File: config.mk
export PLATFORM = asap7
export DESIGN_NAME = mmio_io_ctrl
export DESIGN_NICKNAME = d
export VERILOG_FILES = /design/src/rtl/mmio_pkg.sv /design/src/rtl/mmio_sync_fifo.sv /design/src/rtl/mmio_io_ctrl.sv
export SDC_FILE = /design/constraint.sdc
export NUM_CORES = 1
export LEC_CHECK = 0
export ABC_AREA = 1
export BUFFER_PORTS_ARGS = -buffer_cell BUFx3_ASAP7_75t_R
export CAP_MARGIN = 20
export CORE_AREA = 0.5 0.5 22.3 22.5
export CORNER = BC
export DETAILED_ROUTE_END_ITERATION = 8
export DIE_AREA = 0 0 22.8 23
export GPL_TIMING_DRIVEN = 0
export HOLD_SLACK_MARGIN = 15.0
export PLACE_DENSITY = 0.54
export SLEW_MARGIN = 5
export SYNTH_ARGS = -nofsm -noshare
export SYNTH_HDL_FRONTEND = slang
export SYNTH_HIERARCHICAL = 1
export SYNTH_MINIMUM_KEEP_SIZE = 0
export SYNTH_SLANG_ARGS = --single-unit
File: constraint.sdc
# times in ps, capacitances in fF
create_clock -name clk -period 490 [get_ports clk]
set_input_delay 24.5 -clock clk [delete_from_list [all_inputs] [get_ports clk]]
set_output_delay 24.5 -clock clk [all_outputs]
set_load 5 [all_outputs]
File: src/rtl/mmio_pkg.sv
`default_nettype none
// ============================================================================
// Module      : mmio_pkg
// Description : Shared definitions for the memory-mapped user-I/O peripheral:
//               register offsets inside the 0x8000_00xx window, status-word
//               bit positions and the status-word packing helper.
// Revision    : 1.0 - initial release
// ============================================================================
package mmio_pkg;

    // Byte offsets inside the I/O window (io_addr = addr[7:0]).
    localparam logic [7:0] MMIO_CYC      = 8'h10;
    localparam logic [7:0] MMIO_INST     = 8'h14;
    localparam logic [7:0] MMIO_CNT_RST  = 8'h18;
    localparam logic [7:0] MMIO_BTN_STAT = 8'h20;
    localparam logic [7:0] MMIO_BTN_DATA = 8'h24;
    localparam logic [7:0] MMIO_SW       = 8'h28;
    localparam logic [7:0] MMIO_LED      = 8'h30;
    localparam logic [7:0] MMIO_EVT_BASE = 8'h40;

    // Button-FIFO status word bit positions.
    localparam int STAT_EMPTY   = 0;
    localparam int STAT_FULL    = 1;
    localparam int STAT_OVF     = 2;
    localparam int STAT_CNT_LSB = 8;

    // Status word: {count[31:8], 5'b0, ovf, full, empty}.
    function automatic logic [31:0] status_word(input logic [23:0] cnt,
                                                input logic        ovf,
                                                input logic        full,
                                                input logic        empty);
        logic [31:0] w;
        w                = '0;
        w[31:STAT_CNT_LSB] = cnt;
        w[STAT_OVF]      = ovf;
        w[STAT_FULL]     = full;
        w[STAT_EMPTY]    = empty;
        return w;
    endfunction

endpackage
`default_nettype wire

File: src/rtl/mmio_sync_fifo.sv
`default_nettype none
// ============================================================================
// Module      : mmio_sync_fifo
// Description : Single-clock FIFO with first-word-fall-through head output.
//               A push while full is accepted only if a pop happens in the
//               same cycle; a pop while empty is ignored.
// Ports       : clk, rst_n (async, active-low), push, pop, din -> dout (head),
//               empty, full, count (0..DEPTH)
// Revision    : 1.0 - initial release
// ============================================================================
module mmio_sync_fifo #(
    parameter int WIDTH = 3,
    parameter int DEPTH = 8               // power of 2, >= 2
) (
    input  logic                     clk,
    input  logic                     rst_n,
    input  logic                     push,
    input  logic                     pop,
    input  logic [WIDTH-1:0]         din,
    output logic [WIDTH-1:0]         dout,
    output logic                     empty,
    output logic                     full,
    output logic [$clog2(DEPTH):0]   count
);

    localparam int AW = $clog2(DEPTH);
    localparam logic [AW:0] FULL_CNT = (AW+1)'(DEPTH);

    logic [WIDTH-1:0] mem_q [DEPTH];
    logic [AW-1:0]    wr_ptr_q, rd_ptr_q;
    logic [AW:0]      count_q;
    logic             pop_ok, push_ok;

    assign empty   = (count_q == '0);
    assign full    = (count_q == FULL_CNT);
    assign count   = count_q;
    assign dout    = mem_q[rd_ptr_q];
    assign pop_ok  = pop && !empty;
    // When full, the slot being written is the head being popped this cycle;
    // the head is read combinationally before the edge, so order is kept.
    assign push_ok = push && (!full || pop_ok);

    // Storage carries no reset: only pointers/count define validity.
    always_ff @(posedge clk) begin
        if (push_ok) begin
            mem_q[wr_ptr_q] <= din;
        end
    end

    always_ff @(posedge clk or negedge rst_n) begin
        if (!rst_n) begin
            wr_ptr_q <= '0;
            rd_ptr_q <= '0;
            count_q  <= '0;
        end else begin
            if (push_ok) wr_ptr_q <= wr_ptr_q + 1'b1;
            if (pop_ok)  rd_ptr_q <= rd_ptr_q + 1'b1;
            case ({push_ok, pop_ok})
                2'b10:   count_q <= count_q + 1'b1;
                2'b01:   count_q <= count_q - 1'b1;
                default: count_q <= count_q;
            endcase
        end
    end

endmodule
`default_nettype wire

File: src/rtl/mmio_io_ctrl.sv
`default_nettype none
// ============================================================================
// Module      : mmio_io_ctrl
// Description : Memory-mapped user-I/O and performance-counter peripheral for
//               the Riscv151 data bus (0x8000_00xx window). Cycle/instruction
//               counters, button rising-edge FIFO with sticky overflow,
//               switch readback, LED register, optional event counters.
// Config      : define MMIO_EVT_CNT_EN to build NUM_EVT event counters at
//               0x40 + 4*i; otherwise those reads return 0 and evt_in is unused.
// Ports       : clk, rst_n (async, active-low); bus io_addr/io_sel/io_re/io_we/
//               io_wdata -> io_rdata (registered, 1-cycle latency);
//               inst_retire, evt_in, clean_buttons, switches -> leds
// Revision    : 1.0 - initial release
// ============================================================================
module mmio_io_ctrl
    import mmio_pkg::*;
#(
    parameter int NUM_BTN = 3,
    parameter int NUM_SW  = 2,
    parameter int NUM_LED = 6,
    parameter int FIFO_D  = 8,
    parameter int CNT_W   = 32,
    parameter int NUM_EVT = 4
) (
    input  logic               clk,
    input  logic               rst_n,
    input  logic [7:0]         io_addr,
    input  logic               io_sel,
    input  logic               io_re,
    input  logic               io_we,
    input  logic [31:0]        io_wdata,
    output logic [31:0]        io_rdata,
    input  logic               inst_retire,
    input  logic [NUM_EVT-1:0] evt_in,
    input  logic [NUM_BTN-1:0] clean_buttons,
    input  logic [NUM_SW-1:0]  switches,
    output logic [NUM_LED-1:0] leds
);

    localparam int CW = $clog2(FIFO_D) + 1;

    logic               rd_req, wr_req, cnt_clr, stat_wr, led_wr;
    logic [CNT_W-1:0]   cycle_q, cycle_d, inst_q, inst_d;
    logic [NUM_BTN-1:0] btn_q, rise;
    logic               push, pop_fire;
    logic [NUM_BTN-1:0] fifo_dout;
    logic               fifo_empty, fifo_full;
    logic [CW-1:0]      fifo_count;
    logic               ovf_q, ovf_d;
    logic [NUM_LED-1:0] leds_q;
    logic [31:0]        rdata_q, rdata_d;
    logic [7:0][31:0]   evt_rd;
    logic               unused_wdata;

    assign rd_req   = io_sel && io_re;
    assign wr_req   = io_sel && io_we;
    assign cnt_clr  = wr_req && (io_addr == MMIO_CNT_RST);
    assign stat_wr  = wr_req && (io_addr == MMIO_BTN_STAT);
    assign led_wr   = wr_req && (io_addr == MMIO_LED);

    assign rise     = clean_buttons & ~btn_q;
    assign push     = |rise;
    assign pop_fire = rd_req && (io_addr == MMIO_BTN_DATA) && !fifo_empty;

    assign unused_wdata = ^io_wdata;

    mmio_sync_fifo #(
        .WIDTH (NUM_BTN),
        .DEPTH (FIFO_D)
    ) u_btn_fifo (
        .clk   (clk),
        .rst_n (rst_n),
        .push  (push),
        .pop   (pop_fire),
        .din   (rise),
        .dout  (fifo_dout),
        .empty (fifo_empty),
        .full  (fifo_full),
        .count (fifo_count)
    );

    // A clear store discards that cycle's increments.
    always_comb begin
        cycle_d = cnt_clr ? '0 : cycle_q + 1'b1;
        inst_d  = cnt_clr ? '0 : inst_q + {{(CNT_W-1){1'b0}}, inst_retire};
    end

    // Overflow set has priority over a same-cycle clearing store.
    always_comb begin
        ovf_d = ovf_q;
        if (stat_wr)                          ovf_d = 1'b0;
        if (push && fifo_full && !pop_fire)   ovf_d = 1'b1;
    end

`ifdef MMIO_EVT_CNT_EN
    for (genvar i = 0; i < 8; i++) begin : g_evt
        if (i < NUM_EVT) begin : g_cnt
            logic [CNT_W-1:0] cnt_q;
            always_ff @(posedge clk or negedge rst_n) begin
                if (!rst_n)           cnt_q <= '0;
                else if (cnt_clr)     cnt_q <= '0;
                else if (evt_in[i])   cnt_q <= cnt_q + 1'b1;
            end
            assign evt_rd[i] = 32'(cnt_q);
        end else begin : g_none
            assign evt_rd[i] = '0;
        end
    end
`else
    logic unused_evt;
    assign unused_evt = ^evt_in;
    assign evt_rd     = '0;
`endif

    // Status reflects state before any same-cycle push/pop.
    always_comb begin
        rdata_d = '0;
        case (io_addr)
            MMIO_CYC:      rdata_d = 32'(cycle_q);
            MMIO_INST:     rdata_d = 32'(inst_q);
            MMIO_BTN_STAT: rdata_d = status_word(24'(fifo_count), ovf_q,
                                                 fifo_full, fifo_empty);
            MMIO_BTN_DATA: rdata_d = fifo_empty ? '0 : 32'(fifo_dout);
            MMIO_SW:       rdata_d = 32'(switches);
            MMIO_LED:      rdata_d = 32'(leds_q);
            default: begin
                // 0x40..0x5C: event counter window, 8 word slots.
                if (io_addr[7:5] == MMIO_EVT_BASE[7:5]) begin
                    rdata_d = evt_rd[io_addr[4:2]];
                end
            end
        endcase
    end

    always_ff @(posedge clk or negedge rst_n) begin
        if (!rst_n) begin
            cycle_q <= '0;
            inst_q  <= '0;
            btn_q   <= '0;
            ovf_q   <= 1'b0;
            leds_q  <= '0;
            rdata_q <= '0;
        end else begin
            cycle_q <= cycle_d;
            inst_q  <= inst_d;
            btn_q   <= clean_buttons;
            ovf_q   <= ovf_d;
            if (led_wr) leds_q  <= io_wdata[NUM_LED-1:0];
            if (rd_req) rdata_q <= rdata_d;
        end
    end

    assign io_rdata = rdata_q;
    assign leds     = leds_q;

endmodule
`default_nettype wire

File: asap7_excerpts/config.mk
# From asap7/config.mk (excerpt)
# The design's config.mk overrides what is set with ?=.
export DONT_USE_CELLS          = *x1p*_ASAP7* *xp*_ASAP7*
export DONT_USE_CELLS          += SDF* ICG*
export IO_PLACER_H             ?= M4
export IO_PLACER_V             ?= M5
export PLACE_DENSITY ?= 0.60
export MIN_ROUTING_LAYER       ?= M2
export MIN_CLK_ROUTING_LAYER   ?= M4
export MAX_ROUTING_LAYER       ?= M7
File: asap7_excerpts/tech.lef
# From asap7/lef/asap7_tech_1x_201209.lef (excerpt)
LAYER M2
  TYPE ROUTING ;
  DIRECTION HORIZONTAL ;
  WIDTH 0.018 ;
  PITCH 0.045 0.036 ;
END M2
LAYER M3
  TYPE ROUTING ;
  DIRECTION VERTICAL ;
  PITCH 0.036 ;
  WIDTH 0.018 ;
END M3
LAYER M4
  TYPE ROUTING ;
  DIRECTION HORIZONTAL ;
  PITCH 0.048 ;
  WIDTH 0.024 ;
END M4
LAYER M5
  TYPE ROUTING ;
  DIRECTION VERTICAL ;
  PITCH 0.048 ;
  WIDTH 0.024 ;
END M5
LAYER M6
  TYPE ROUTING ;
  DIRECTION HORIZONTAL ;
  PITCH 0.064 ;
  WIDTH 0.032 ;
END M6
LAYER M7
  TYPE ROUTING ;
  DIRECTION VERTICAL ;
  PITCH 0.064 ;
  WIDTH 0.032 ;
  TYPE ROUTING ;
  DIRECTION VERTICAL ;
END M7
# From asap7/lef/asap7sc7p5t_28_R_1x_220121a.lef (excerpt)
SITE asap7sc7p5t
  CLASS CORE ;
  SIZE 0.054 BY 0.270 ;
END asap7sc7p5t
File: asap7_excerpts/setRC.tcl
# From asap7/setRC.tcl (excerpt)
# Resistance in kohm and capacitance in fF, per um of wire. Final timing uses extracted values instead.
set_layer_rc -layer M2 -resistance 4.62311E-02 -capacitance 1.84542E-01
set_layer_rc -layer M3 -resistance 3.63251E-02 -capacitance 1.53955E-01
set_layer_rc -layer M4 -resistance 2.03083E-02 -capacitance 1.89434E-01
set_layer_rc -layer M5 -resistance 1.93005E-02 -capacitance 1.71593E-01
set_layer_rc -layer M6 -resistance 1.18619E-02 -capacitance 1.76146E-01
set_layer_rc -layer M7 -resistance 1.25311E-02 -capacitance 1.47030E-01
set_wire_rc -signal -resistance 3.23151E-02 -capacitance 1.73323E-01
set_wire_rc -clock -resistance 5.13971E-02 -capacitance 1.44549E-01
File: asap7_excerpts/cells.lib
/* Parts of the Liberty data used for synthesis and timing (excerpt, values as in the source). It
   holds, for a selection of cell families, the type with the most total area after synthesis of run
   1. It also covers part of the worst setup path after layout of run 1. Some of that path's arcs
   have their delay table, with only the index points near the path's slews and loads. Of an arc's
   conditions, only those that set its delay on the path are kept. Further tables are examples, with
   their first few index points only. All files have the units and conditions of the first. Other
   cells, attributes and tables are omitted. */
/* asap7/lib/NLDM/asap7sc7p5t_AO_RVT_FF_nldm_211120.lib.gz */
library (asap7sc7p5t_AO_RVT_FF_nldm_211120) {
  delay_model : table_lookup;
  capacitive_load_unit (1,ff);
  leakage_power_unit : "1pW";
  time_unit : "1ps";
  voltage_unit : "1V";
  nom_temperature : 0;
  nom_voltage : 0.77;
  operating_conditions (PVT_0P77V_0C) {
    process : 1;
    temperature : 0;
    voltage : 0.77;
  }
  cell (AOI21x1_ASAP7_75t_R) {
    area : 0.11664;
    leakage_power () {
      value : 80.7926;
    }
    pin (Y) {
      direction : output;
      function : "(!A1 * !B) + (!A2 * !B)";
    }
    pin (A1) {
      direction : input;
      capacitance : 1.23979;
    }
    pin (A2) {
      direction : input;
      capacitance : 1.08977;
    }
    pin (B) {
      direction : input;
      capacitance : 1.24162;
    }
  }
}
/* asap7/lib/NLDM/asap7sc7p5t_INVBUF_RVT_FF_nldm_220122.lib.gz */
library (asap7sc7p5t_INVBUF_RVT_FF_nldm_211120) {
  lu_table_template (delay_template_7x7_x1) {
    variable_1 : input_net_transition;
    variable_2 : total_output_net_capacitance;
  }
  cell (INVx1_ASAP7_75t_R) {
    area : 0.04374;
    pin (Y) {
      direction : output;
      function : "!A";
      timing () {
        related_pin : "A";
        timing_sense : negative_unate;
        timing_type : combinational;
        cell_rise (delay_template_7x7_x1) {
          index_1 ("10, 20, 40");
          index_2 ("0.72, 1.44, 2.88, 5.76");
          values ( \
            "6.61307, 8.77241, 12.5882, 20.1878", \
            "8.68634, 11.5546, 16.0743, 23.6779", \
            "11.5826, 15.3862, 21.4407, 30.6086" \
          );
        }
      }
    }
    pin (A) {
      direction : input;
      capacitance : 0.683716;
    }
  }
}
/* asap7/lib/NLDM/asap7sc7p5t_OA_RVT_FF_nldm_211120.lib.gz */
library (asap7sc7p5t_OA_RVT_FF_nldm_211120) {
  lu_table_template (delay_template_7x7_x1) {
    variable_1 : input_net_transition;
    variable_2 : total_output_net_capacitance;
  }
  cell (OAI21x1_ASAP7_75t_R) {
    area : 0.11664;
    leakage_power () {
      value : 91.5746;
    }
    pin (Y) {
      direction : output;
      function : "(!A1 * !A2) + (!B)";
      timing () {
        related_pin : "B";
        timing_sense : negative_unate;
        timing_type : combinational;
        when : "(!A1 * A2)";
        cell_fall (delay_template_7x7_x1) {
          index_1 ("20, 40");
          index_2 ("5.76, 11.52, 23.04");
          values ( \
            "21.1872, 32.652, 55.5896", \
            "26.8192, 38.8282, 61.7045" \
          );
        }
      }
    }
    pin (A1) {
      direction : input;
      capacitance : 1.23921;
    }
    pin (A2) {
      direction : input;
      capacitance : 1.07892;
    }
    pin (B) {
      direction : input;
      capacitance : 1.37889;
    }
  }
}
/* asap7/lib/NLDM/asap7sc7p5t_SIMPLE_RVT_FF_nldm_211120.lib.gz */
library (asap7sc7p5t_SIMPLE_RVT_FF_nldm_250407) {
  lu_table_template (delay_template_7x7) {
    variable_1 : input_net_transition;
    variable_2 : total_output_net_capacitance;
  }
  cell (AND4x1_ASAP7_75t_R) {
    area : 0.10206;
    pin (Y) {
      direction : output;
      function : "(A * B * C * D)";
      timing () {
        related_pin : "C";
        timing_sense : positive_unate;
        timing_type : combinational;
        cell_rise (delay_template_7x7) {
          index_1 ("20, 40");
          index_2 ("1.44, 2.88, 5.76");
          values ( \
            "26.2972, 31.1271, 39.5331", \
            "28.5882, 33.5261, 42.048" \
          );
        }
      }
    }
    pin (A) {
      direction : input;
      capacitance : 0.65759;
    }
    pin (B) {
      direction : input;
      capacitance : 0.613859;
    }
    pin (C) {
      direction : input;
      capacitance : 0.612111;
    }
    pin (D) {
      direction : input;
      capacitance : 0.630056;
    }
  }
  cell (FAx1_ASAP7_75t_R) {
    area : 0.20412;
    pin (CON) {
      direction : output;
      function : "(!A * !B) + (!A * !CI) + (!B * !CI)";
      timing () {
        related_pin : "CI";
        timing_sense : negative_unate;
        timing_type : combinational;
        when : "(A * !B)";
        cell_fall (delay_template_7x7) {
          index_1 ("10, 20, 40, 80");
          index_2 ("1.44, 2.88");
          values ( \
            "15.5025, 21.48", \
            "18.5059, 24.4997", \
            "23.4233, 30.4684", \
            "29.6151, 38.8998" \
          );
        }
      }
    }
    pin (SN) {
      direction : output;
      function : "(A * B * !CI) + (A * !B * CI) + (!A * B * CI) + (!A * !B * !CI)";
    }
    pin (A) {
      direction : input;
      capacitance : 2.04328;
    }
    pin (B) {
      direction : input;
      capacitance : 2.24198;
    }
    pin (CI) {
      direction : input;
      capacitance : 1.65129;
    }
  }
  cell (NAND2x1_ASAP7_75t_R) {
    area : 0.08748;
    cell_leakage_power : 73.0228;
    leakage_power () {
      value : 73.0228;
    }
    pin (Y) {
      direction : output;
      function : "(!A) + (!B)";
      timing () {
        related_pin : "A";
        timing_sense : negative_unate;
        timing_type : combinational;
        cell_rise (delay_template_7x7) {
          index_1 ("20, 40, 80");
          index_2 ("1.44, 2.88");
          values ( \
            "14.6909, 18.764", \
            "19.5726, 24.8797", \
            "26.6672, 33.6571" \
          );
        }
      }
    }
    pin (A) {
      direction : input;
      capacitance : 1.07898;
    }
    pin (B) {
      direction : input;
      capacitance : 1.08055;
    }
  }
  cell (NOR2x1_ASAP7_75t_R) {
    area : 0.08748;
    cell_leakage_power : 45.8729;
    leakage_power () {
      value : 45.8729;
    }
    pin (Y) {
      direction : output;
      function : "(!A * !B)";
      timing () {
        related_pin : "B";
        timing_sense : negative_unate;
        timing_type : combinational;
        cell_fall (delay_template_7x7) {
          index_1 ("10, 20, 40");
          index_2 ("1.44, 2.88, 5.76");
          values ( \
            "9.07232, 12.5792, 19.3799", \
            "11.4265, 15.6103, 22.5113", \
            "14.5169, 20.0074, 28.5541" \
          );
        }
      }
    }
    pin (A) {
      direction : input;
      capacitance : 1.08944;
    }
    pin (B) {
      direction : input;
      capacitance : 1.10419;
    }
  }
}
/* asap7/lib/NLDM/asap7sc7p5t_SEQ_RVT_FF_nldm_220123.lib */
library (asap7sc7p5t_SEQ_RVT_FF_nldm_220123) {
  lu_table_template (delay_template_7x7) {
    variable_1 : input_net_transition;
    variable_2 : total_output_net_capacitance;
  }
  power_lut_template (passive_power_template_7x1) {
    variable_1 : input_transition_time;
  }
  cell (DFFASRHQNx1_ASAP7_75t_R) {
    area : 0.37908;
    leakage_power () {
      value : 190.671;
    }
    pin (QN) {
      direction : output;
      function : "IQN";
      timing () {
        related_pin : "CLK";
        timing_sense : non_unate;
        timing_type : rising_edge;
        cell_fall (delay_template_7x7) {
          index_1 ("5, 10, 20");
          index_2 ("2.88, 5.76, 11.52, 23.04");
          values ( \
            "46.7566, 56.3899, 71.9257, 99.6584", \
            "48.2945, 57.9249, 73.4601, 101.169", \
            "51.0991, 60.73, 76.2625, 103.966" \
          );
        }
      }
    }
    pin (CLK) {
      direction : input;
      capacitance : 0.503152;
      internal_power () {
        when : "(!D * !RESETN * !SETN * !QN)";
        rise_power (passive_power_template_7x1) {
          index_1 ("5, 10");
          values ( \
            "0.3345, 0.32966" \
          );
        }
      }
    }
    pin (D) {
      direction : input;
      capacitance : 0.623429;
    }
    pin (RESETN) {
      direction : input;
      capacitance : 0.802909;
    }
    pin (SETN) {
      direction : input;
      capacitance : 1.16446;
    }
    ff (IQN,IQNN) {
      clear : "!SETN";
      clocked_on : "CLK";
      next_state : "!D";
      preset : "!RESETN";
    }
  }
}
Yosys cells after proc, flatten, opt, wreduce, memory -nomap -nowiden
Memories as Yosys holds them, arrays and structs flattened. Cells that the tools add are included.

Register bits after elaboration: 116. Memory bits (writable): 24. Bits in read-only memories: 256. Input port bits: 55. Output and inout bits: 38. Word-level logic and storage cells: 61. Memories: 2.

Memory list: (name not given) (words 8, width 32, read ports 1, clocked after Yosys merged registers in 0, write ports 0, line mmio_io_ctrl.sv:129) `rdata_d = evt_rd[io_addr[4:2]];`; u_btn_fifo.mem_q (words 8, width 3, read ports 1, clocked after Yosys merged registers in 0, write ports 1, line mmio_sync_fifo.sv:29) `logic [WIDTH-1:0] mem_q [DEPTH];`.

Add/sub/neg operators: 6. $lt $le $gt $ge: 1. Eq/ne operators: 11. Mux-type cells: 11. Bitwise gates (word level): 2. Reduce and logical (&&, ||, !) cells: 19.

Operators with widths (count): $pmux 32 s6 (1); $mux 32 (4); $add 32x1->32 (1); $add 32x1->32 const B (1); $eq 8x6->1 const B (4); $eq 8x5->1 const B (3); $logic_and 1x1->1 (11); $pmux 4 s2 (1); $add 3x1->3 const B (2); $add 4x1->4 const B (1); $eq 4x4->1 const B (1); $logic_not 4->1 (1); $lt 3x4->1 const B (1); $mux 1 (4); $reduce_bool 2->1 (2); $sub 4x1->4 const B (1); $and 3x3->3 (1); $eq 3x2->1 const B (1); $logic_not 1->1 (3); $mux 3 (1); $not 3->3 (1); $reduce_or 3->1 (1); $eq 2x1->1 const B (1); $eq 2x2->1 const B (1); $logic_or 1x1->1 (1).

Depth between registers and ports, before layout
Gate-level depths: netlist of run 1.

Depth in word-level cells: 8. Gate-level depth with buffers: 12. Gate-level depth less buffers: 12.

By module
The synthesis of run 1 kept the hierarchy.

By module, submodules not included: mmio_io_ctrl (times used 1, cells an instance 793, area an instance 102.745 sq um, seq. area each 40.182 sq um); mmio_sync_fifo (times used 1, cells an instance 209, area an instance 28.358 sq um, seq. area each 10.789 sq um).

Worst setup path after synthesis of run 1
No wires, ideal clock.

Path type: reg-to-reg. From: register u_btn_fifo.count_q[3], in the netlist u_btn_fifo/count[3]. To: register u_btn_fifo.count_q[2], in the netlist u_btn_fifo/count[2]. Setup time: 15.0 ps. Arrival: 272.9 ps. Required time: 475.0 ps. Slack: 202.1 ps. Stages on the path, launching flop included: 13. Buffers on the path: 0. Period minus slack after synthesis: 287.9 ps. Path through: DFFASRHQNx1 NAND2x1 NOR2x1 INVx1 AND4x1 OAI21x1 NOR2x2 FAx1 INVx1 NOR2x1 INVx1 NAND3x1 NAND2x1.

Longest elaborated chain between the ends: 8. Elaborated cells on any way between the ends: 12. Those cells by class: 3 x eq/ne; 1 x mux; 8 x reduce/logical.

Ends and longest elaborated chain: from (decl) (line mmio_sync_fifo.sv:31) `logic [AW:0] count_q;`; from (signal assigned) (line mmio_sync_fifo.sv:59) `2'b10: count_q <= count_q + 1'b1;`; from (signal assigned) (line mmio_sync_fifo.sv:60) `2'b01: count_q <= count_q - 1'b1;`; from (signal assigned) (line mmio_sync_fifo.sv:61) `default: count_q <= count_q;`; $logic_not 4->1 * (line mmio_sync_fifo.sv:34) `assign empty = (count_q == '0);`; named net fifo_empty (line mmio_io_ctrl.sv:47) `logic fifo_empty, fifo_full;`; $logic_not 1->1 * (line mmio_io_ctrl.sv:63) `assign pop_fire = rd_req && (io_addr == MMIO_BTN_DATA) && !fifo_empty;`; $logic_and 1x1->1 * (line mmio_io_ctrl.sv:63); named net pop_fire (line mmio_io_ctrl.sv:45) `logic push, pop_fire;`; $logic_and 1x1->1 * (line mmio_sync_fifo.sv:38) `assign pop_ok = pop && !empty;`; $logic_or 1x1->1 (line mmio_sync_fifo.sv:41) `assign push_ok = push && (!full || pop_ok);`; $logic_and 1x1->1 (line mmio_sync_fifo.sv:41); $eq 2x1->1 or $eq 2x2->1 (tied branches) (line mmio_sync_fifo.sv:58) `case ({push_ok, pop_ok})`; $pmux 4 s2 or $reduce_bool 2->1 (tied branches).

The timed path passes the listed nets; every way through them passes the cells marked *. A chain may end at the register's enable or synchronous reset.

Final worst setup path of run 1
Ends and elaborated chain as after synthesis.

Cells and area after synthesis of run 1, for the excerpt's cell types
Cells by type: DFFASRHQNx1 (count 116, area of all instances 43.973 sq um); NAND2x1 (count 167, area of all instances 14.609 sq um); NOR2x1 (count 157, area of all instances 13.734 sq um); AOI21x1 (count 64, area of all instances 7.465 sq um); OAI21x1 (count 60, area of all instances 6.998 sq um); INVx1 (count 158, area of all instances 6.911 sq um); FAx1 (count 1, area of all instances 0.204 sq um); AND4x1 (count 1, area of all instances 0.102 sq um); other types (27) (count 278, area of all instances 37.106 sq um); total (count 1002, area of all instances 131.103 sq um).

Slew, load and delay along the final worst setup path of run 1
Loads are pin plus wire capacitance. Wire resistance can move a delay away from a plain table lookup.

Path type: reg-to-reg. Clock arrival at the launching flip-flop: 59.8 ps.

Arcs: DFFASRHQNx1 (pins CLK -> QN, edge in and out rise -> fall, input wire delay 0.0 ps, input slew 11.2 ps, fanout 4, load capacitance 7.31 fF, arc delay 62.1 ps, output arrival 121.8 ps); NAND2x1 (pins A -> Y, edge in and out fall -> rise, input wire delay 0.9 ps, input slew 50.0 ps, fanout 2, load capacitance 2.46 fF, arc delay 25.3 ps, output arrival 148.0 ps); NOR2x1 (pins B -> Y, edge in and out rise -> fall, input wire delay 0.3 ps, input slew 28.7 ps, fanout 2, load capacitance 2.53 fF, arc delay 16.1 ps, output arrival 164.4 ps); INVx1 (pins A -> Y, edge in and out fall -> rise, input wire delay 0.4 ps, input slew 21.2 ps, fanout 4, load capacitance 2.69 fF, arc delay 15.7 ps, output arrival 180.5 ps); AND4x1 (pins C -> Y, edge in and out rise -> rise, input wire delay 0.1 ps, input slew 20.9 ps, fanout 4, load capacitance 5.09 fF, arc delay 37.4 ps, output arrival 218.0 ps); OAI21x1 (pins B -> Y, edge in and out rise -> fall, input wire delay 0.6 ps, input slew 37.6 ps, fanout 6, load capacitance 8.06 fF, arc delay 30.4 ps, output arrival 249.0 ps); NOR2x2 (pins B -> Y, edge in and out fall -> rise, input wire delay 1.3 ps, input slew 45.7 ps, fanout 4, load capacitance 4.94 fF, arc delay 20.1 ps, output arrival 270.3 ps); FAx1 (pins CI -> CON, edge in and out rise -> fall, input wire delay 0.2 ps, input slew 27.4 ps, fanout 2, load capacitance 1.99 fF, arc delay 22.8 ps, output arrival 293.3 ps); INVx1 (pins A -> Y, edge in and out fall -> rise, input wire delay 0.0 ps, input slew 33.9 ps, fanout 2, load capacitance 2.48 fF, arc delay 18.2 ps, output arrival 311.6 ps); NOR2x1 (pins A -> Y, edge in and out rise -> fall, input wire delay 0.1 ps, input slew 23.1 ps, fanout 2, load capacitance 2.00 fF, arc delay 15.2 ps, output arrival 326.8 ps); INVx1 (pins A -> Y, edge in and out fall -> rise, input wire delay 0.1 ps, input slew 17.3 ps, fanout 1, load capacitance 1.35 fF, arc delay 10.4 ps, output arrival 337.4 ps); NAND3x1 (pins C -> Y, edge in and out rise -> fall, input wire delay 0.0 ps, input slew 12.7 ps, fanout 1, load capacitance 1.11 fF, arc delay 8.7 ps, output arrival 346.1 ps); NAND2x1 (pins B -> Y, edge in and out fall -> rise, input wire delay 0.1 ps, input slew 14.3 ps, fanout 1, load capacitance 0.95 fF, arc delay 9.5 ps, output arrival 355.7 ps).

Arrival: 355.8 ps. Required time: 534.2 ps. Slack: 178.4 ps.

==> flow_metrics.tcl, run 1 <==
set metrics [dict create \
    drc 0 \
    cts_resized 0 \
    final_layout_size_suffix_gt1_share_pct 23.5 \
    vias 8952 \
    yosysMostFrequentCell "NAND2x1" \
    required_ps 534 \
    yosysWarnings 33 \
    htree_num_levels 4 \
    min_path_cells 6 \
    nNetsFinal 1318 \
    synthTopCellsByArea "DFFASRHQNx1 34%, NAND2x1 11%, NOR2x1 10%" \
    grt_pass1_wl_microns 4450 \
    path_cells "NAND2x1, NOR2x1, INVx1, AND4x1, OAI21x1, NOR2x2, FAx1, INVx1, NOR2x1, INVx1, NAND3x1, NAND2x1" \
    diodes 0 \
    timing.rr.end "u_btn_fifo/count[2]" \
    crit_type "flop to flop" \
    synthFlopType "DFFASRHQNx1" \
    rsz0062_at_grt "false" \
    fp.dieW_microns 22.8 \
    numCtsBuffers 17 \
    synth_top_area_share_pct 33.5 \
    grt_usage_pct 6.81 \
    start_kind "flop" \
    grt_max_degree 49 \
    port_buffers 62 \
    vias_per_cell 6.23 \
    ys_seq_elements 140 \
    route.detailed.wl_per_inst_microns 2.00 \
    ant_nets 0 \
    cts_sinks 140 \
    post-route-period-util_pct 63.6 \
    dp_hpwl_microns 2210 \
    fin_setup_tns_ps 0 \
    worst_slew_pin_slew_ps 120 \
    p_leak_nw 83.9 \
    cts_tree "built" \
    relSlewSlack_pct 62.4 \
    gr-total-overflow 0 \
    r2r_start "u_btn_fifo/count[3]" \
    ys_types 35 \
    timing.fmax_mhz 3210 \
    synthTopCellsByCount "167 x NAND2x1, 158 x INVx1, 157 x NOR2x1" \
    die_area_sq_um 524 \
    crit_slowest_cell "DFFASRHQNx1" \
    areaGrowthSynthToFinish_pct 20.8 \
    grt_pass1_vias 8362 \
    crit_top_cell "INVx1" \
    final_util_pct 33.3 \
    yosys.area.top_type "DFFASRHQNx1" \
    avgSynthCellArea_sq_um 0.131 \
    root_buffer "BUFx8" \
    initial_core_util_pct 27.6 \
    maxSlewViolCount 0 \
    first_pass_iters 3 \
    fp.dieH_microns 23 \
    holdPathEnd "io_rdata[3]" \
    std_cell_rows 81 \
    status "finished, final reports clean" \
    power_w 0.00169 \
    min_from "io_addr[2]" \
    r2r_cells 12 \
    routed_wirelength_microns 2880 \
    powerDensity_mw_per_mm2 10700 \
    seq_area_frac_synth_pct 38.9 \
    core_sq_um 475 \
    period_minus_slack_ps 312 \
    ir_worst_vdd_mv 4.21 \
    io_pins 93 \
    gp_congestion 0.561 \
    ys_async_sr_fraction_pct 82.9 \
    min_path_type "primary input to flop" \
    clock_latency_ps 63 \
    syn_inst 1002 \
    maxCapViolations 0 \
    whs_ps 18.4 \
    crit_fanout 6 \
    cp.arrival_ps 356 \
    skew_ps 8.47 \
    synth_area_sq_um 131 \
    max_stage_delay_ps 62 \
    setup_violations 0 \
    drt-initial-drc-count 139 \
    ff2ff_setup_slack_ps 178 \
    end_kind "flop" \
    clock_path_buffers 2 \
    hold_viol 0 \
    cts.clk_slew.worst_paths_ps 11 \
]
[power breakdown]
| part | internal, W | switching, W |
|---|---|---|
| Sequential | 0.000494 | 0.0000795 |
| Combinational | 0.000214 | 0.000340 |
| Clock | 0.000335 | 0.000227 |
| Total | 0.00104 | 0.000646 |
[layout make-up]
| type | instances | area [sq um] |
|---|---|---|
| multi-input combinational | 663 | 69.8 |
| fill | 2282 | 316 |
| clock inverter | 13 | 1.40 |
| inverter | 169 | 7.63 |
| buffer | 28 | 2.61 |
| timing repair buffer | 127 | 10.7 |
| sequential | 140 | 51.0 |
| clock buffer | 19 | 5.45 |
| tap | 162 | 4.72 |
| tie | 116 | 5.07 |
[logic make-up (layout without fill, tap and decap cells)]
group / after synthesis / in the layout / share of synthesized area (%)
AO/OA/AOI/OAI: 207 / 207 / 18.7
XOR/XNOR: 7 / 7 / 0.856
adder cells (fa/ha/maj): 1 / 1 / 0.156
buffers and inverters: 197 / 356 / 7.81
flip-flops: 140 / 140 / 38.9
other: 2 / 116 / 0.0667
AND/OR/NAND/NOR: 448 / 448 / 33.5
[worst max-delay path, delay by kind of cell (launching register included)]
family	cells	cell delay, ps
DFF	1	62
AOI/OAI and AO/OA	1	30
and+or+nand+nor	7	132
adders and majority gates	1	23
buffers and inverters	3	44
[worst max-delay path by stage]
stage                         from                   to  slack (ps)
3_3_place_gp   u_btn_fifo/count[3]  u_btn_fifo/count[2]         183
6_report       u_btn_fifo/count[3]  u_btn_fifo/count[2]         178
5_1_grt        u_btn_fifo/count[3]  u_btn_fifo/count[2]         165
2_1_floorplan  u_btn_fifo/count[3]  u_btn_fifo/count[2]         202
4_1_cts        u_btn_fifo/count[3]  u_btn_fifo/count[2]         178
3_5_place_dp   u_btn_fifo/count[3]  u_btn_fifo/count[2]         183
[per-layer routing]
| metal | share of wire [%] | up-vias | wire [microns] | track usage, % |
|---|---|---|---|---|
| M7 | 0 | - | 0 | 0 |
| M6 | 0 | 0 | 0 | 0 |
| M5 | 1.3 | 0 | 36 | 1.24 |
| M4 | 5.5 | 40 | 157 | 1.71 |
| M3 | 50 | 308 | 1440 | 13.9 |
| M2 | 43 | 5082 | 1250 | 16.3 |
| M1 | - | 3522 | - | - |
[sequential cells by signal, indices dropped and copies added, names as in the netlist]
signal               count
u_btn_fifo/wr_ptr_q      3
leds                     6
u_btn_fifo/count         4
u_btn_fifo/mem_q        24
u_btn_fifo/rd_ptr_q      3
io_rdata                32
btn_q                    3
cycle_q                 32
ovf_q                    1
inst_q                  32
[placed cells by master, fill, tap and decap left out, drive strengths merged]
cell,netlist,layout
DFFHQN,24,24
AND2,30,30
XOR2,6,6
DFFASRHQN,116,116
AO221,2,2
AND4,1,1
AOI221,4,4
OAI21,60,60
AOI21,64,64
AOI22,32,32
CKINVDC,0,1
INV,169,181
AO31,1,1
NAND2,179,179
FA,1,1
AND3,25,25
XNOR2,1,1
TIEHI,2,116
NAND3,27,27
NOR3,1,1
BUF,28,174
AO21,27,27
OA21,17,17
OR3,1,1
NOR2,175,175
OR2,9,9
[timing repair]
action                    in CTS  in global routing
setup buffers                  0                  0
hold buffers                  63                  0
hold endpoints to repair      80                  0
[metrics by stage]
step / area [sq um] / worst slack (ps) / std cells
after floorplan: 136 / 202 / 1116
after global placement: 146 / 183 / 1340
after detailed placement: 147 / 183 / 1342
after CTS: 158 / 178 / 1437
after global routing: 158 / 165 / 1437
final: 158 / 178 / 1437
No activity file was read; power rests on OpenSTA's default activity.
==> run 2: changes to the inputs <==
ABC_AREA = 0   (was 1)
CORE_AREA = 0.5 0.5 20.7 20.9   (was 0.5 0.5 22.3 22.5)
DIE_AREA = 0 0 21.2 21.4   (was 0 0 22.8 23)
PLACE_DENSITY = 0.55   (was 0.54)
clock period = 290 ps   (was 490 ps; I/O delays follow)
==> run 2 against run 1 <==
Global-route usage rose by 0.46 points. Flip-flop and latch count unchanged. Critical path depth is 2 lower. Clock skew decreased by 3.2 ps. Non-clock buffer count up 52.
==> flow_metrics.tcl, run 2 <==
set metrics [dict create \
    io_pins 93 \
    die_area_sq_um 454 \
    skew_ps 5.29 \
    seq_area_frac_synth_pct 45.1 \
    holdPathEnd "io_rdata[8]" \
    layout_common_cells "129 x BUFx2, 116 x DFFASRHQNx1, 116 x TIEHIx1, 84 x INVx1, 75 x NAND2x1" \
    core_sq_um 408 \
    cp.arrival_ps 330 \
    final_common_cell "BUFx2" \
    final_cells 1247 \
    synth_comb_area_leader "simple AND/OR/NAND/NOR gates" \
    timing.rr.end "u_btn_fifo/count[1]" \
    clock_path_buffers 2 \
    synthTopCellsByCount "116 x DFFASRHQNx1, 84 x INVx1, 75 x NAND2x1" \
    synth_top_area_share_pct 38.9 \
    cts.clk_slew.worst_paths_ps 13 \
    dr_wl_m4_microns 149 \
    p_leak_nw 78.1 \
    fillers 2004 \
    period_minus_slack_ps 282 \
    crit_fanout 8 \
    rsz0062_at_grt "false" \
    grt_pass1_wl_microns 4180 \
    power_w 0.00264 \
    final_util_pct 34.6 \
    routed_wirelength_microns 2670 \
    htree_num_levels 4 \
    timing.fmax_mhz 3550 \
    post-route-period-util_pct 97.2 \
    grt_usage_pct 7.27 \
    yosysWarnings 33 \
    synthFlopType "DFFASRHQNx1" \
    setup_violations 0 \
    status "finished, final reports clean" \
    crit_type "flop to flop" \
    grt_pass1_vias 7751 \
    required_ps 338 \
    ys_seq_elements 140 \
    diodes 0 \
    end_kind "flop" \
    final_layout_size_suffix_gt1_share_pct 38.3 \
    vias_per_cell 6.75 \
    min_path_cells 7 \
    ant_nets 0 \
    vias 8416 \
    fp.dieH_microns 21.4 \
    synthTopCellsByArea "DFFASRHQNx1 39%, DFFHQNx1 6.2%, NAND2x1 5.8%" \
    ys_async_sr_fraction_pct 82.9 \
    fin_setup_tns_ps 0 \
    synth-compound-area-share_pct 18.0 \
    drt-initial-drc-count 128 \
    wl_m3_microns 1380 \
    dp_hpwl_microns 1940 \
    r2r_start "u_btn_fifo/count[2]" \
    fp.dieW_microns 21.2 \
    seq_area_sq_um 51.0 \
    clock_latency_ps 65 \
    port_buffers 62 \
    setup_ws_ps 8.18 \
    synth-adder-area-share_pct 0.181 \
    cts_sinks 140 \
    drc 0 \
    multi_input_area_sq_um 54.3 \
    first_pass_iters 4 \
    areaGrowthSynthToFinish_pct 25.1 \
    initial_core_util_pct 27.7 \
    gr-total-overflow 0 \
    min_from "io_addr[5]" \
    start_kind "flop" \
    maxSlewViolCount 0 \
    avgSynthCellArea_sq_um 0.142 \
    cts_tree "built" \
    yosysMostFrequentCell "DFFASRHQNx1" \
    numCtsBuffers 17 \
    syn_inst 793 \
    ir_worst_vdd_mv 5.64 \
    ff2ff_setup_slack_ps 8 \
    grt_max_degree 52 \
    hold_viol 0 \
    min_path_type "primary input to flop" \
    maxCapViolations 0 \
    dp_slack_ps -21.7 \
    std_cell_rows 75 \
    worst_slew_pin_slew_ps 112 \
    synth_area_sq_um 113 \
    nNetsFinal 1140 \
    powerDensity_mw_per_mm2 18700 \
    ys_types 39 \
    synthSimpleGateAreaFrac_pct 25.8 \
    dpl.cell_count 1121 \
    gp_congestion 0.553 \
    r2r_cells 10 \
    routedLengthm2_microns 1090 \
    synth_xor_area_share_pct 3.99 \
    root_buffer "BUFx4" \
    yosys.area.top_type "DFFASRHQNx1" \
    route.detailed.wl_per_inst_microns 2.14 \
    relSlewSlack_pct 65.0 \
]
==> run 2: cell count changes after synthesis, moves of 26 or more <==
cell     delta
AOI21x1    -53
AOI22x1    -30
INVx1      -74
NAND2x1    -92
NOR2x1    -147
OA21x2     +30
OAI21x1    -39
OAI22x1    +26
OR3x1      +48
OR4x1      +41
==> run 2: logic make-up after synthesis <==
kind of cell	after synthesis
AO/OA/AOI/OAI	175
XOR/XNOR	28
adder cells (fa/ha/maj)	1
buffers and inverters	134
flip-flops	140
other	2
AND/OR/NAND/NOR	313
==> run 2: final cells by class <==
| type | count | area share [%] |
|---|---|---|
| sequential | 140 | 36.1 |
| tap | 150 | 3.10 |
| timing repair buffer | 158 | 9.17 |
| buffer | 49 | 2.85 |
| clock buffer | 20 | 2.88 |
| inverter | 85 | 2.64 |
| tie | 116 | 3.59 |
| clock inverter | 12 | 1.30 |
| multi-input combinational | 517 | 38.4 |
==> run 2: metal layers <==
layer / part of all wire [%] / global-route usage [%] / up-vias
M1: - / - / 3214
M2: 41 / 16.7 / 4806
M3: 52 / 15.3 / 339
M4: 5.6 / 1.76 / 57
M5: 1.8 / 1.41 / 0
M6: 0 / 0 / 0
M7: 0 / 0 / -
==> run 2: worst max-delay path: stages (launching register included) <==
cell and delay, ps:
DFFASRHQNx1 43, BUFx6f 17, AND4x2 33, OR3x2 19, NOR2x2 8, OA211x2 31
BUFx6f 14, FAx1 48, AND4x1 18, AO221x1 23, NOR2x1 8
==> run 2: worst max path at each step <==
stage,from,to,cells past startpoint
finish,u_btn_fifo/count[2],u_btn_fifo/count[1],10
CTS,u_btn_fifo/count[2],u_btn_fifo/count[1],10
global route,btn_q[1],u_btn_fifo/count[1],9
detailed placement,u_btn_fifo/count[0],u_btn_fifo/count[2],10
global placement,u_btn_fifo/count[0],u_btn_fifo/count[1],9
floorplan,u_btn_fifo/count[0],u_btn_fifo/count[1],9
==> run 2: timing repair <==
item | CTS | global route
pin swaps | 2 | 0
hold buffers | 91 | 0
setup buffers | 2 | 1
gates resized for setup | 2 | 0
endpoints found under the hold margin | 131 | 0
setup endpoints to repair | 2 | 2
==> run 2: through the flow <==
stage | area, sq um | hold WS, ps
2_1_floorplan | 118 | -2.40
3_3_place_gp | 128 | 15.5
3_5_place_dp | 128 | 15.6
4_1_cts | 141 | 15.8
5_1_grt | 141 | 17.3
6_report | 141 | 19.6
==> run 2: power by group <==
part           internal, W  switching (W)
Combinational     0.000444       0.000432
Clock             0.000426       0.000339
Sequential        0.000851       0.000147
Total              0.00172       0.000918
